$ cat config.mk
export PLATFORM = ihp-sg13g2
export DESIGN_NAME = stall_controller
export DESIGN_NICKNAME = d
export VERILOG_FILES = /design/src/rtl/mips_pkg.sv /design/src/rtl/sat_down_counter.sv /design/src/rtl/stall_controller.sv
export SDC_FILE = /design/constraint.sdc
export NUM_CORES = 1
export LEC_CHECK = 0
export ABC_AREA = 1
export BUFFER_PORTS_ARGS = -buffer_cell sg13g2_buf_4
export CAP_MARGIN = 20
export CORE_AREA = 20 20 83 86
export CTS_BUF_LIST = sg13g2_buf_16
export DETAILED_ROUTE_END_ITERATION = 8
export DIE_AREA = 0 0 103 106
export MAX_ROUTING_LAYER = Metal4
export PLACE_DENSITY = 0.51
export SLEW_MARGIN = 10
export SYNTH_ARGS = -nofsm -noshare
export SYNTH_HDL_FRONTEND = slang
export SYNTH_HIERARCHICAL = 1
export SYNTH_SLANG_ARGS = --single-unit
$ cat constraint.sdc
create_clock -name clk -period 0.9 [get_ports clk]
set_clock_uncertainty 0.05 [all_clocks]
set_input_delay 0.09 -clock clk [delete_from_list [all_inputs] [get_ports clk]]
set_output_delay 0.09 -clock clk [all_outputs]
set_load 0.005 [all_outputs]
$ cat src/rtl/mips_pkg.sv
// Shared pipeline-control types and constants for the MIPS core.
package mips_pkg;

  typedef enum logic [2:0] {
    RUN,
    STALL,
    RESUME,
    DRAIN,
    HALTED
  } ctrl_state_t;

  localparam int unsigned STALL_CNT_W = 2;
  localparam logic [5:0]  HALT_OPCODE = 6'h11;

endpackage

$ cat src/rtl/sat_down_counter.sv
// Loadable down-counter that floors at zero; load wins over decrement.
module sat_down_counter #(
  parameter int unsigned W = 2
) (
  input  logic         clk,
  input  logic         rst_n,
  input  logic         load,
  input  logic [W-1:0] load_val,
  input  logic         dec,
  output logic [W-1:0] cnt,
  output logic         zero
);

  always_ff @(posedge clk or negedge rst_n) begin
    if (!rst_n)
      cnt <= '0;
    else if (load)
      cnt <= load_val;
    else if (dec && (cnt != '0))
      cnt <= cnt - W'(1);
  end

  assign zero = (cnt == '0);

endmodule

$ cat src/rtl/stall_controller.sv
// Pipeline stall / flush / halt-drain sequencer.
// Optional STALL_STATS_EN adds saturating stall-cycle and flush counters.
module stall_controller #(
  parameter int unsigned STALL_CNT_W  = mips_pkg::STALL_CNT_W,
  parameter int unsigned DRAIN_CYCLES = 4,
  parameter logic [5:0]  HALT_OPCODE  = mips_pkg::HALT_OPCODE
) (
  input  logic                   clk,
  input  logic                   rst_n,
  input  logic                   hazard,
  input  logic [STALL_CNT_W-1:0] count,
  input  logic [5:0]             id_opcode,
  input  logic                   branch_taken,
  output logic                   pc_we,
  output logic                   ifid_we,
  output logic                   ifid_flush,
  output logic                   idex_bubble,
  output logic                   stalled,
  output logic                   halted_o
`ifdef STALL_STATS_EN
  ,
  output logic [31:0]            stall_cycles,
  output logic [15:0]            flush_count
`endif
);

  import mips_pkg::*;

  localparam int unsigned DRAIN_W = $clog2(DRAIN_CYCLES + 1);

  ctrl_state_t state, state_nxt;

  logic [STALL_CNT_W-1:0] stall_cnt, stall_load_val;
  logic                   stall_load, stall_dec, stall_zero;
  logic [DRAIN_W-1:0]     drain_cnt, drain_load_val;
  logic                   drain_load, drain_dec, drain_zero;

  sat_down_counter #(.W(STALL_CNT_W)) u_stall_cnt (
    .clk      (clk),
    .rst_n    (rst_n),
    .load     (stall_load),
    .load_val (stall_load_val),
    .dec      (stall_dec),
    .cnt      (stall_cnt),
    .zero     (stall_zero)
  );

  sat_down_counter #(.W(DRAIN_W)) u_drain_cnt (
    .clk      (clk),
    .rst_n    (rst_n),
    .load     (drain_load),
    .load_val (drain_load_val),
    .dec      (drain_dec),
    .cnt      (drain_cnt),
    .zero     (drain_zero)
  );

  always_comb begin
    state_nxt      = state;
    pc_we          = 1'b1;
    ifid_we        = 1'b1;
    ifid_flush     = 1'b0;
    idex_bubble    = 1'b0;
    stalled        = (state == STALL);
    halted_o       = 1'b0;
    stall_load     = 1'b0;
    stall_load_val = '0;
    stall_dec      = 1'b0;
    drain_load     = 1'b0;
    drain_load_val = '0;
    drain_dec      = 1'b0;

    if (state != HALTED && branch_taken) begin
      // Taken branch overrides everything outside HALTED; pending counts are dropped.
      ifid_flush  = 1'b1;
      idex_bubble = 1'b1;
      stall_load  = 1'b1;
      drain_load  = 1'b1;
      state_nxt   = RUN;
    end else begin
      case (state)
        RUN: begin
          if (hazard) begin
            pc_we       = 1'b0;
            ifid_we     = 1'b0;
            idex_bubble = 1'b1;
            if (count > STALL_CNT_W'(1)) begin
              state_nxt      = STALL;
              stall_load     = 1'b1;
              stall_load_val = count - STALL_CNT_W'(1);
            end
          end else if (id_opcode == HALT_OPCODE) begin
            pc_we   = 1'b0;
            ifid_we = 1'b0;
            // This cycle counts as the first drain cycle, hence the minus one.
            if (DRAIN_CYCLES > 1) begin
              state_nxt      = DRAIN;
              drain_load     = 1'b1;
              drain_load_val = DRAIN_W'(DRAIN_CYCLES - 1);
            end else begin
              state_nxt = HALTED;
            end
          end
        end
        STALL: begin
          pc_we       = 1'b0;
          ifid_we     = 1'b0;
          idex_bubble = 1'b1;
          stall_dec   = 1'b1;
          if (stall_cnt == STALL_CNT_W'(1) || stall_zero)
            state_nxt = RESUME;
        end
        RESUME: state_nxt = RUN;
        DRAIN: begin
          pc_we       = 1'b0;
          ifid_we     = 1'b0;
          idex_bubble = 1'b1;
          drain_dec   = 1'b1;
          if (drain_cnt == DRAIN_W'(1) || drain_zero)
            state_nxt = HALTED;
        end
        HALTED: begin
          pc_we       = 1'b0;
          ifid_we     = 1'b0;
          idex_bubble = 1'b1;
          halted_o    = 1'b1;
        end
        default: state_nxt = RUN;
      endcase
    end
  end

  always_ff @(posedge clk or negedge rst_n) begin
    if (!rst_n)
      state <= RUN;
    else
      state <= state_nxt;
  end

`ifdef STALL_STATS_EN
  logic haz_bubble;
  assign haz_bubble = idex_bubble && !ifid_flush && (state == RUN || state == STALL);

  always_ff @(posedge clk or negedge rst_n) begin
    if (!rst_n) begin
      stall_cycles <= '0;
      flush_count  <= '0;
    end else begin
      if (haz_bubble && (stall_cycles != '1))
        stall_cycles <= stall_cycles + 32'd1;
      if (ifid_flush && (flush_count != '1))
        flush_count <= flush_count + 16'd1;
    end
  end
`endif

endmodule

# Word level (Yosys, flattened, before mapping)
# Cells that the tools add are included.
# word_totals
reg_bits,8
in_bits,12
elab_cells,74
output_inout_bits,6
# op_classes
addsub,3
reduce_logical,14
n_mux,41
eq_ne,12
order_cmp,1
# op_table
op,count
2-to-1 mux 3 bit,8
2-to-1 mux 1 bit,20
2-to-1 mux 2 bit,10
case mux 3 bit (4 select lines),1
!= test 4 bit (second input constant),2
equality test 3 x 1 -> 1 bit (second input constant),2
equality test 6 x 5 -> 1 bit (second input constant),1
zero test 3 bit,2
!= test 3 bit (second input constant),2
nonzero test 2 bit,3
AND reduction 5 bit,1
case mux 1 bit (2 select lines),2
subtractor 2 x 1 -> 2 bit (second input constant),2
equality test 3 x 2 -> 1 bit (second input constant),1
equality test 3 bit (second input constant),1
logical AND 1 bit,3
!= test 3 x 1 -> 1 bit (second input constant),1
nonzero test 3 bit,1
OR reduction 3 bit,1
subtractor 3 x 1 -> 3 bit (second input constant),1
equality test 2 x 1 -> 1 bit (second input constant),1
greater-than comparator 2 x 1 -> 1 bit (second input constant),1
zero test 2 bit,1
logical OR 1 bit,2
!= test 2 bit (second input constant),1

# Longest topological paths before layout
# Gate-level depths: netlist of the first run.
# logic_depth
depth_word,6
depth_mapped,11
mapped_depth_nobuf,11

# By module
# The synthesis of the first run kept the hierarchy.
# by_module_without_submodules
mod,seq_area_each_um2,n_inst,area_each_um2,cells_each
stall_controller,147.0,1,660.4,64
sat_down_counter (u_drain_cnt),147.0,1,348.4,27
sat_down_counter (u_stall_cnt),98.0,1,194.1,14

# Worst setup path before layout of the first run
# No wires, ideal clock.
# synth_path
path_kind,flip-flop to flip-flop
start,register state[1]
end,register u_drain_cnt.cnt[1]
arrival_ns,0.879
n_path_buf,0
required_ns,0.733
path_stages_with_launch,10
setup_time_ns,0.117
period_less_slack_ns,1.046
path_slack_ns,-0.146
path_cell_list,dfrbpq_1 > inv_2 > nand3_1 > inv_2 > nor2_2 > inv_2 > nand2_1 > nor3_1 > a21oi_1 > nand2_1
# synth_via
elab_cells_between_ends,13
classes_between,2 x eq/ne; 7 x mux; 4 x reduce/logical
# synth_rtl
element,line_no,rtl
from (decl),stall_controller.sv:31,"ctrl_state_t state, state_nxt;"
from (signal assigned),stall_controller.sv:137,state <= state_nxt;
zero test 3 bit / != test 3 bit (equally long branches),"stall_controller.sv:81, stall_controller.sv:73",
2-to-1 mux 1 bit / logical AND 1 bit (equally long branches),"stall_controller.sv:81, stall_controller.sv:73",
2-to-1 mux 1 bit (*),stall_controller.sv:73,if (state != HALTED && branch_taken) begin
named net drain_load,stall_controller.sv:36,"logic drain_load, drain_dec, drain_zero;"
2-to-1 mux 3 bit / nonzero test 2 bit (equally long branches),-,
to (signal assigned),sat_down_counter.sv:18,cnt <= load_val;
to (signal assigned),sat_down_counter.sv:20,cnt <= cnt - W'(1);
to (decl),sat_down_counter.sv:10,"output logic [W-1:0] cnt,"
# The timed path passes the listed nets; every way through them passes the cells marked *.
# A chain may end at the register's enable or synchronous reset.

# Worst setup path in the final report of the first run
# layout_path
start,register state[0]
end,register u_drain_cnt.cnt[0]
# The elaborated chain is that of the path after synthesis.

==> results.toml, run 1 <==
[routing]
route.vias.total = 773
wl_metal3_um = 976
drt-pass1-iter-count = 4
ant_nets = 0
wire_per_inst_um = 17.0
metal4_length_um = 17
drcViolationCount = 0
routed_wl_um = 2800
viasPerCell = 4.68
wl_metal2_um = 1810
dr.first_iter.drc_count = 27

[cells_and_area]
final_layout_size_suffix_gt1_frac = 0.388
area_growth_pct = 64.9
final_cells = 165
diodes = 0
final_area_mm2 = 0.00198
nNetsFinal = 178
n_fill_cell = 222

[grt]
busiest_layer = "Metal2"
grt_pass1_vias = 788
overflow = 0
antenna_found_initial = 0
grt.metal3_usage = 0.0530
grt_usage = 0.0543
metal4_usage = 0
use_metal2 = 0.110
grt_max_degree = 9
grt_pass1_wl_um = 4640

[die]
io_pins = 18
rows = 16
die_h_um = 106
start_util = 0.319
tapcell.inserted = 0
die_area_mm2 = 0.0109
core_area_mm2 = 0.00377
die_w_um = 103

[timing]
setup_slack_ps = -143
period_minus_slack_ps = 1040
tightest_slew_ps = 149
period_share = 1.16
rsz0062_at_grt = "true"
setup_viol = 11
max_freq_ghz = 0.958
drv_fanout = 0
drv_slew = 0
max-slew-margin-rel = 0.940
hold_viol_final = 0

[cts]
cts_sinks = 8
clockBufferDepth = 2
cts_buffers = 3
insertion_delay_ps = 120
cts_max_level = 1
cts_tree = "built"
clockRootBuffer = "buf_16"
clk_pin_slew_ps = 20

[status]
violations = "setup timing"
status = "complete, but fails checks"

[power_and_ir_drop]
p_leak_nw = 128
powerDensity_mw_per_mm2 = 1090
ir_worst_vdd_uv = 11000

[worst_setup_path]
critical_path.startpoint = "state[0]"
crit_path_end_kind = "register"
crit_chain = "inv_2 -> nand3_1 -> inv_2 -> nor2_2 -> inv_2 -> buf_2 -> nand2_2 -> buf_1 -> nand2_1 -> nand2_2"
cp_slowest_cell = "dfrbpq_2"
critPathBufInv = 5
cpPeakStageDelay_ps = 190
r2r_cells = 10
cp_common_cell = "inv_2"
cp-start-kind = "register"
critPathKind = "register to register"
cp_data_arrival_time_ps = 1000
worstReg2RegStart = "state[0]"
crit_family = "simple AND/OR/NAND/NOR gates"
path_max_fanout = 6
cp.required_ps = 850
cp_num_cells = 10

[place]
place_congestion = 0.562
place_hpwl_um = 2370
io_buffers = 17
post-place-ws_ps = -152
placedCellCount = 153
placed_cell_area_mm2 = 0.00173

[synthesis]
syn_area_mm2 = 0.00120
synthDistinctLibCells = 21
syn-num-nets = 117
synth_top_flop_cell = "dfrbpq_1"
yosysSeqAreaShare = 0.326
synthCells = 105
syn-mean-instance-area_um2 = 11.5
yosysWarnings = 5
synth_seq_cells = 8

[job]
cap_violations = 0

[min_path]
min_path_type = "input pin to asynchronous set/reset pin"
stage by stage:
step | power, W | hold WS, ps | TNS, ps | utilization
5_1_grt | 0.00229 | 151 | -1960 | 0.525
6_report | 0.00217 | 143 | -1190 | 0.525
4_1_cts | 0.00215 | 148 | -1300 | 0.523
2_1_floorplan | 0.00106 | 137 | -282 | -
3_5_place_dp | 0.00145 | 267 | -1090 | 0.459
3_3_place_gp | 0.00145 | 265 | -941 | 0.459
per-layer routing:
layer   vias to the layer above  part of all wire
Metal1                      446                 -
Metal2                      323              0.65
Metal3                        4              0.35
Metal4                        0            0.0061
Metal5                        -                 0
final cells by class:
class	count	area, um2	area share
clock inverters	1	5.44	0.00274
tie cells	1	7.26	0.00366
repair buffers	57	586	0.296
clock buffers	3	136	0.0686
multi-input cells	73	715	0.360
inverters	22	136	0.0686
flip-flops and latches	8	397	0.200
layout by cell type (no fill, tap or decap):
| cell | instances |
|---|---|
| buf_8 | 3 |
| tielo | 1 |
| a21oi_1 | 3 |
| nand3_1 | 8 |
| nand3b_1 | 1 |
| nor3_2 | 4 |
| buf_1 | 34 |
| inv_2 | 6 |
| nand2_2 | 14 |
| nor2b_1 | 1 |
| nand4_1 | 1 |
| inv_4 | 1 |
| buf_16 | 3 |
| and2_1 | 1 |
| buf_2 | 4 |
| dfrbpq_2 | 3 |
| a21oi_2 | 4 |
| nor2_2 | 6 |
| dfrbpq_1 | 5 |
| inv_1 | 16 |
| buf_4 | 16 |
| nand2_1 | 12 |
| nor3_1 | 2 |
| o21ai_1 | 3 |
| nand2b_1 | 3 |
| nor2_1 | 10 |
flip-flops by register name (all words and copies together), names as in the netlist:
signal	flops
u_stall_cnt/cnt	2
state	3
u_drain_cnt/cnt	3
final timing paths:
| check | endpoint | slack, ps |
|---|---|---|
| worst max-delay path | u_drain_cnt/cnt[0] | -140 |
| worst min-delay path | state[0] | 140 |
| worst max register to register | u_drain_cnt/cnt[0] | -140 |
| worst min register to register | u_drain_cnt/cnt[2] | 320 |
| max in group asynchronous | state[1] | 640 |
| min in group clk | state[1] | 180 |
kinds of logic (layout without fill, tap and decap cells):
group	Yosys count	after routing	synth area share
compound gates	10	10	0.0799
buf+inv	23	83	0.118
flops	8	8	0.326
other cells	1	1	0.00603
simple gates	63	63	0.471
cell usage after synthesis, types with 2 or more instances:
library cell	number	area (um2)
inv_1	16	87.1
nand3_1	8	72.6
nor2_2	6	65.3
nor3_1	4	36.3
nand2_1	18	131
dfrbpq_1	8	392
nand2_2	8	87.1
o21ai_1	3	27.2
nor3_2	2	32.7
nor2_1	10	72.6
a21oi_1	6	54.4
nand2b_1	3	27.2
inv_2	5	36.3
power by group:
part,internal (W),switching [W]
clock,0.000487,0.000127
sequential,0.000608,0.0000509
combinational,0.000461,0.000434
total,0.00156,0.000612
timing repair:
item	4_1_cts	5_1_grt
pin swaps	6	9
gates resized for setup	6	4
setup endpoints to repair	12	14
hold buffers	0	0
setup buffers	11	3
gates cloned	0	0
(Power assumes the default switching activity.)
==> inputs of run 2 (changes only) <==
--- a/config.mk
+++ b/config.mk
@@ -8,10 +8,11 @@
 export ABC_AREA = 1
 export BUFFER_PORTS_ARGS = -buffer_cell sg13g2_buf_4
 export CAP_MARGIN = 20
-export CORE_AREA = 20 20 83 86
+export CORE_AREA = 22 22 85 88
 export CTS_BUF_LIST = sg13g2_buf_16
 export DETAILED_ROUTE_END_ITERATION = 8
-export DIE_AREA = 0 0 103 106
+export DIE_AREA = 0 0 107 110
+export GPL_ROUTABILITY_DRIVEN = 0
 export MAX_ROUTING_LAYER = Metal4
 export PLACE_DENSITY = 0.51
 export SLEW_MARGIN = 10
==> run 2 against run 1 <==
The flow still finishes with violations (setup timing). Cell area shrank 1.9%. Clock power down 1%. Non-clock buffer count decreased by 5. Register-to-register slack about the same. Utilization shrank 4.4 points. Largest cell class unchanged.
==> results.toml, run 2 (same netlist as run 1, synthesis figures left out) <==
[job]
cap_violations = 0

[worst_setup_path]
cp_slowest_cell = "dfrbpq_2"
crit_chain = "inv_4 -> nand3_1 -> inv_2 -> nor2_2 -> inv_2 -> buf_1 -> nand3b_1 -> buf_4"
path_max_fanout = 4
crit_path_end_kind = "primary output"
cp-start-kind = "register"
cp_data_arrival_time_ps = 920
cp.required_ps = 760
critPathKind = "register to primary output"
cpPeakStageDelay_ps = 200
cp_common_cell = "inv_2"

[cells_and_area]
layout_common_cells = "buf_1, buf_4, inv_1, nand2_2"
diodes = 0
final_layout_size_suffix_gt1_frac = 0.400
area_growth_pct = 61.7
n_fill_cell = 273
multiInputGateArea_um2 = 722
reg.largest.list = "state x3, u_drain_cnt/cnt x3, u_stall_cnt/cnt x2"
layout.cells.most_common = "buf_1"
final_area_mm2 = 0.00195
register_area_um2 = 396
nNetsFinal = 173
final_cells = 160
final_core_util = 0.481

[die]
rows = 17
die_area_mm2 = 0.0118
start_util = 0.298
tapcell.inserted = 0
die_h_um = 110
io_pins = 18
core_area_mm2 = 0.00404
die_w_um = 107

[cts]
clk_pin_slew_ps = 20
cts_max_level = 1
cts_tree = "built"
cts_buffers = 3
insertion_delay_ps = 120
clockBufferDepth = 2
cts_sinks = 8
clockRootBuffer = "buf_16"
cts_hold_buf = 0

[place]
placed_cell_area_mm2 = 0.00172
io_buffers = 17
place_hpwl_um = 2410
placedCellCount = 150

[routing]
wl_metal3_um = 923
ant_nets = 0
drt-pass1-iter-count = 4
drcViolationCount = 0
wire_per_inst_um = 18.0
route.vias.total = 765
dr.first_iter.drc_count = 25
viasPerCell = 4.78
wl_metal2_um = 1900
metal4_length_um = 57
routed_wl_um = 2880

[timing]
drv_slew = 0
max-slew-margin-rel = 0.938
tns_ps = -1280
rsz0062_at_grt = "true"
period_share = 1.18
tightest_slew_ps = 156
period_minus_slack_ps = 1060
drv_fanout = 0
setup_viol = 11
max_freq_ghz = 0.942
hold_viol_final = 0
setup_slack_ps = -161

[power_and_ir_drop]
p_leak_nw = 141
powerDensity_mw_per_mm2 = 1120
power.total_w = 0.00218
ir_worst_vdd_uv = 4940

[grt]
grt_max_degree = 9
overflow = 0
antenna_found_initial = 0
grt_pass1_wl_um = 4720
grt_pass1_vias = 813
grt_usage = 0.0504

[status]
status = "complete, but fails checks"
violations = "setup timing"

[min_path]
min_path_type = "input pin to asynchronous set/reset pin"
## run 2: cell types whose count changed in the layout (fill, tap and decap cells not counted), sizes merged
cell,before,now
buf,60,55
## run 2: path summary, 6_finish.rpt
| check | startpoint | to | slack (ps) | cells past startpoint |
|---|---|---|---|---|
| setup / recovery | state[0] | ifid_we | -160 | 8 |
| hold / removal | rst_n | u_drain_cnt/cnt[1] | 140 | 1 |
| setup reg to reg | state[0] | u_stall_cnt/cnt[1] | -150 | 10 |
| hold reg to reg | u_stall_cnt/cnt[1] | u_stall_cnt/cnt[1] | 290 | 2 |
| max in group asynchronous | rst_n | u_stall_cnt/cnt[1] | 640 | 1 |
| min in group clk | branch_taken | state[1] | 170 | 4 |
## run 2: worst max-delay path: cells and delay by family, from the launching register on
kind	cells	cell delay (ps)
buffers and inverters	5	320
and+or+nand+nor	3	290
DFF	1	200
## run 2: per-layer routing
layer   track usage  vias to the layer above  share of wire
Metal5            -                        -              0
Metal4            0                        0          0.020
Metal3       0.0478                       14           0.32
Metal1            -                      444              -
Metal2        0.104                      307           0.66
## run 2: metrics by stage
stage / worst slack, ps / hold slack [ps]
after detailed placement: -142 / 260
after global routing: -272 / 141
final: -161 / 138
after CTS: -160 / 137
after floorplan: -75.5 / 137
after global placement: -134 / 264
## run 2: power breakdown
group / total [W] / internal (W) / switching (W)
clock: 0.000606 / 0.000487 / 0.000119
combinational: 0.000918 / 0.000462 / 0.000455
sequential: 0.000654 / 0.000606 / 0.0000476
total: 0.00218 / 0.00156 / 0.000622
## run 2: repair_timing
item,4_1_cts,5_1_grt
pin swaps,6,2
hold endpoints to repair,0,0
gates resized for setup,3,8
endpoints found under the setup margin,11,14
setup buffers,9,3
## run 2: cell type report
class                   instances  area share
clock buffers                   3      0.0700
tie cells                       1     0.00373
clock inverters                 1     0.00280
inverters                      22      0.0718
multi-input cells              73       0.371
repair buffers                 52       0.277
flip-flops and latches          8       0.203
==> inputs of run 3 (changes only) <==
--- a/config.mk
+++ b/config.mk
@@ -14,9 +14,8 @@
 export DIE_AREA = 0 0 107 110
 export GPL_ROUTABILITY_DRIVEN = 0
 export MAX_ROUTING_LAYER = Metal4
-export PLACE_DENSITY = 0.51
+export PLACE_DENSITY = 0.47
 export SLEW_MARGIN = 10
 export SYNTH_ARGS = -nofsm -noshare
 export SYNTH_HDL_FRONTEND = slang
-export SYNTH_HIERARCHICAL = 1
 export SYNTH_SLANG_ARGS = --single-unit
==> run 3 against run 2 <==
The flow still finishes with violations (setup timing). Sequential share of layout area up 2.3 points. Clock power about the same. Fmax about the same. Highest routed layer unchanged.
==> results.toml, run 3 <==
[status]
status = "complete, but fails checks"
violations = "setup timing"

[timing]
drv_slew = 0
max-slew-margin-rel = 0.940
period_share = 1.18
hold_viol_final = 0
hold_ws_ps = 143
setup_viol = 12
period_minus_slack_ps = 1060
drv_fanout = 0
max_freq_ghz = 0.942
rsz0062_at_grt = "true"
tns_ps = -1290
tightest_slew_ps = 152
setup_slack_ps = -162

[die]
tapcell.inserted = 0
die_w_um = 107
io_pins = 18
rows = 17
core_area_mm2 = 0.00404
start_util = 0.263
die_area_mm2 = 0.0118
die_h_um = 110

[synthesis]
netlist.area_leader.share = 0.369
synth_area_leader_cell = "dfrbpq_1"
synth_area_leaders = "dfrbpq_1, nand2_1, inv_1"
synth_top_flop_cell = "dfrbpq_1"
yosysWarnings = 1
ys_top_cells_by_count = "nand2_1, inv_1, dfrbpq_1"
yosysSeqAreaShare = 0.369
synthCells = 85
synth_seq_cells = 8
yosysMostFrequentCell = "nand2_1"
syn-mean-instance-area_um2 = 12.5
syn-num-nets = 97
synthDistinctLibCells = 21
syn_area_mm2 = 0.00106

[worst_setup_path]
cp-start-kind = "register"
cp.required_ps = 840
path_max_fanout = 3
cp_data_arrival_time_ps = 1010
rrSetupSlack_ps = -160
r2r-end = "u_drain_cnt.cnt[0]"
worstReg2RegStart = "state[0]"
critPathKind = "register to register"
crit_path_end_kind = "register"
r2r_cells = 8

[routing]
viasPerCell = 5.05
wl_metal2_um = 1420
dr.first_iter.drc_count = 16
wl_metal3_um = 1060
ant_nets = 0
drcViolationCount = 0
wire_per_inst_um = 18.3
drt-pass1-iter-count = 3
routed_wl_um = 2490
route.vias.total = 687
metal4_length_um = 6

[grt]
grt_pass1_wl_um = 4180
grt_pass1_vias = 735
antenna_found_initial = 0
grt_max_degree = 9
overflow = 0
grt_usage = 0.0450

[cts]
cts_buffers = 3
cts_max_level = 1
clk_pin_slew_ps = 20
cts_tree = "built"
clockBufferDepth = 2
cts_sinks = 8
insertion_delay_ps = 120
clockRootBuffer = "buf_16"

[cells_and_area]
final_cells = 136
layout_common_cells = "buf_4, buf_1, nand2_1"
reg.largest.list = "state x3, u_drain_cnt.cnt x3, u_stall_cnt.cnt x2"
final_layout_size_suffix_gt1_frac = 0.404
area_growth_pct = 65.5
nNetsFinal = 150
diodes = 0
final_core_util = 0.435

[power_and_ir_drop]
p_leak_nw = 152
powerDensity_mw_per_mm2 = 643
ir_worst_vdd_uv = 581

[place]
place_hpwl_um = 2060
post-place-ws_ps = -86.1
placedCellCount = 125
io_buffers = 17

[min_path]
min_path_type = "input pin to asynchronous set/reset pin"

[job]
cap_violations = 0
[run 3: timing repair]
item                                    4_1_cts  5_1_grt
setup buffers                                 6        2
resized for setup                             6        9
endpoints found under the setup margin       13       13
hold buffers                                  0        0
cloned                                        0        0
pin swaps                                     7       10
[run 3: per-layer routing]
layer   vias to the layer above  track usage  part of all wire
Metal1                      386            -                 -
Metal2                      299       0.0837              0.57
Metal3                        2       0.0500              0.43
Metal4                        0            0            0.0024
Metal5                        -            -                 0
[run 3: area by class of cell]
class	instances	area [um2]
Inverter	14	81.6
Sequential cell	8	397
Timing Repair Buffer	49	532
Multi-Input combinational cell	62	610
Clock buffer	3	136
Fill cell	273	2280
[run 3: cells by family (layout without fill, tap and decap cells)]
kind of cell | after synthesis | count (layout) | synth area share
AND/OR/NAND/NOR | 51 | 51 | 0.444
buffers and inverters | 15 | 66 | 0.0821
AO/OA/AOI/OAI | 9 | 9 | 0.0769
flip-flops | 8 | 8 | 0.369
XOR/XNOR | 2 | 2 | 0.0274
[run 3: worst max-delay path by stage]
| stage | to | slack [ps] | from |
|---|---|---|---|
| 2_1_floorplan | state[0] | -7 | state[0] |
| 3_3_place_gp | state[0] | -90 | state[0] |
| 3_5_place_dp | state[0] | -90 | state[0] |
| 4_1_cts | ifid_we | -130 | state[1] |
| 5_1_grt | u_drain_cnt.cnt[0] | -220 | state[0] |
| 6_report | u_drain_cnt.cnt[0] | -160 | state[0] |
[run 3: worst max-delay path, cell delays in order (launching register included)]
cell	delay (ps)
dfrbpq_2	190
nor2_2	110
nand3_1	90
buf_4	90
buf_4	70
buf_1	70
nor3_2	140
a21oi_1	60
a21oi_1	70
[run 3: power by group]
group	switching (W)	internal, W
clock network	0.000123	0.000484
registers	0.000000284	0.000477
logic	0.0000176	0.0000278
[run 3: through the flow]
stage | cell area, um2 | power (W)
3_3_place_gp | 1490 | 0.000526
2_1_floorplan | 1070 | 0.000489
6_report | 1760 | 0.00113
5_1_grt | 1760 | 0.00115
3_5_place_dp | 1490 | 0.000526
4_1_cts | 1700 | 0.00114
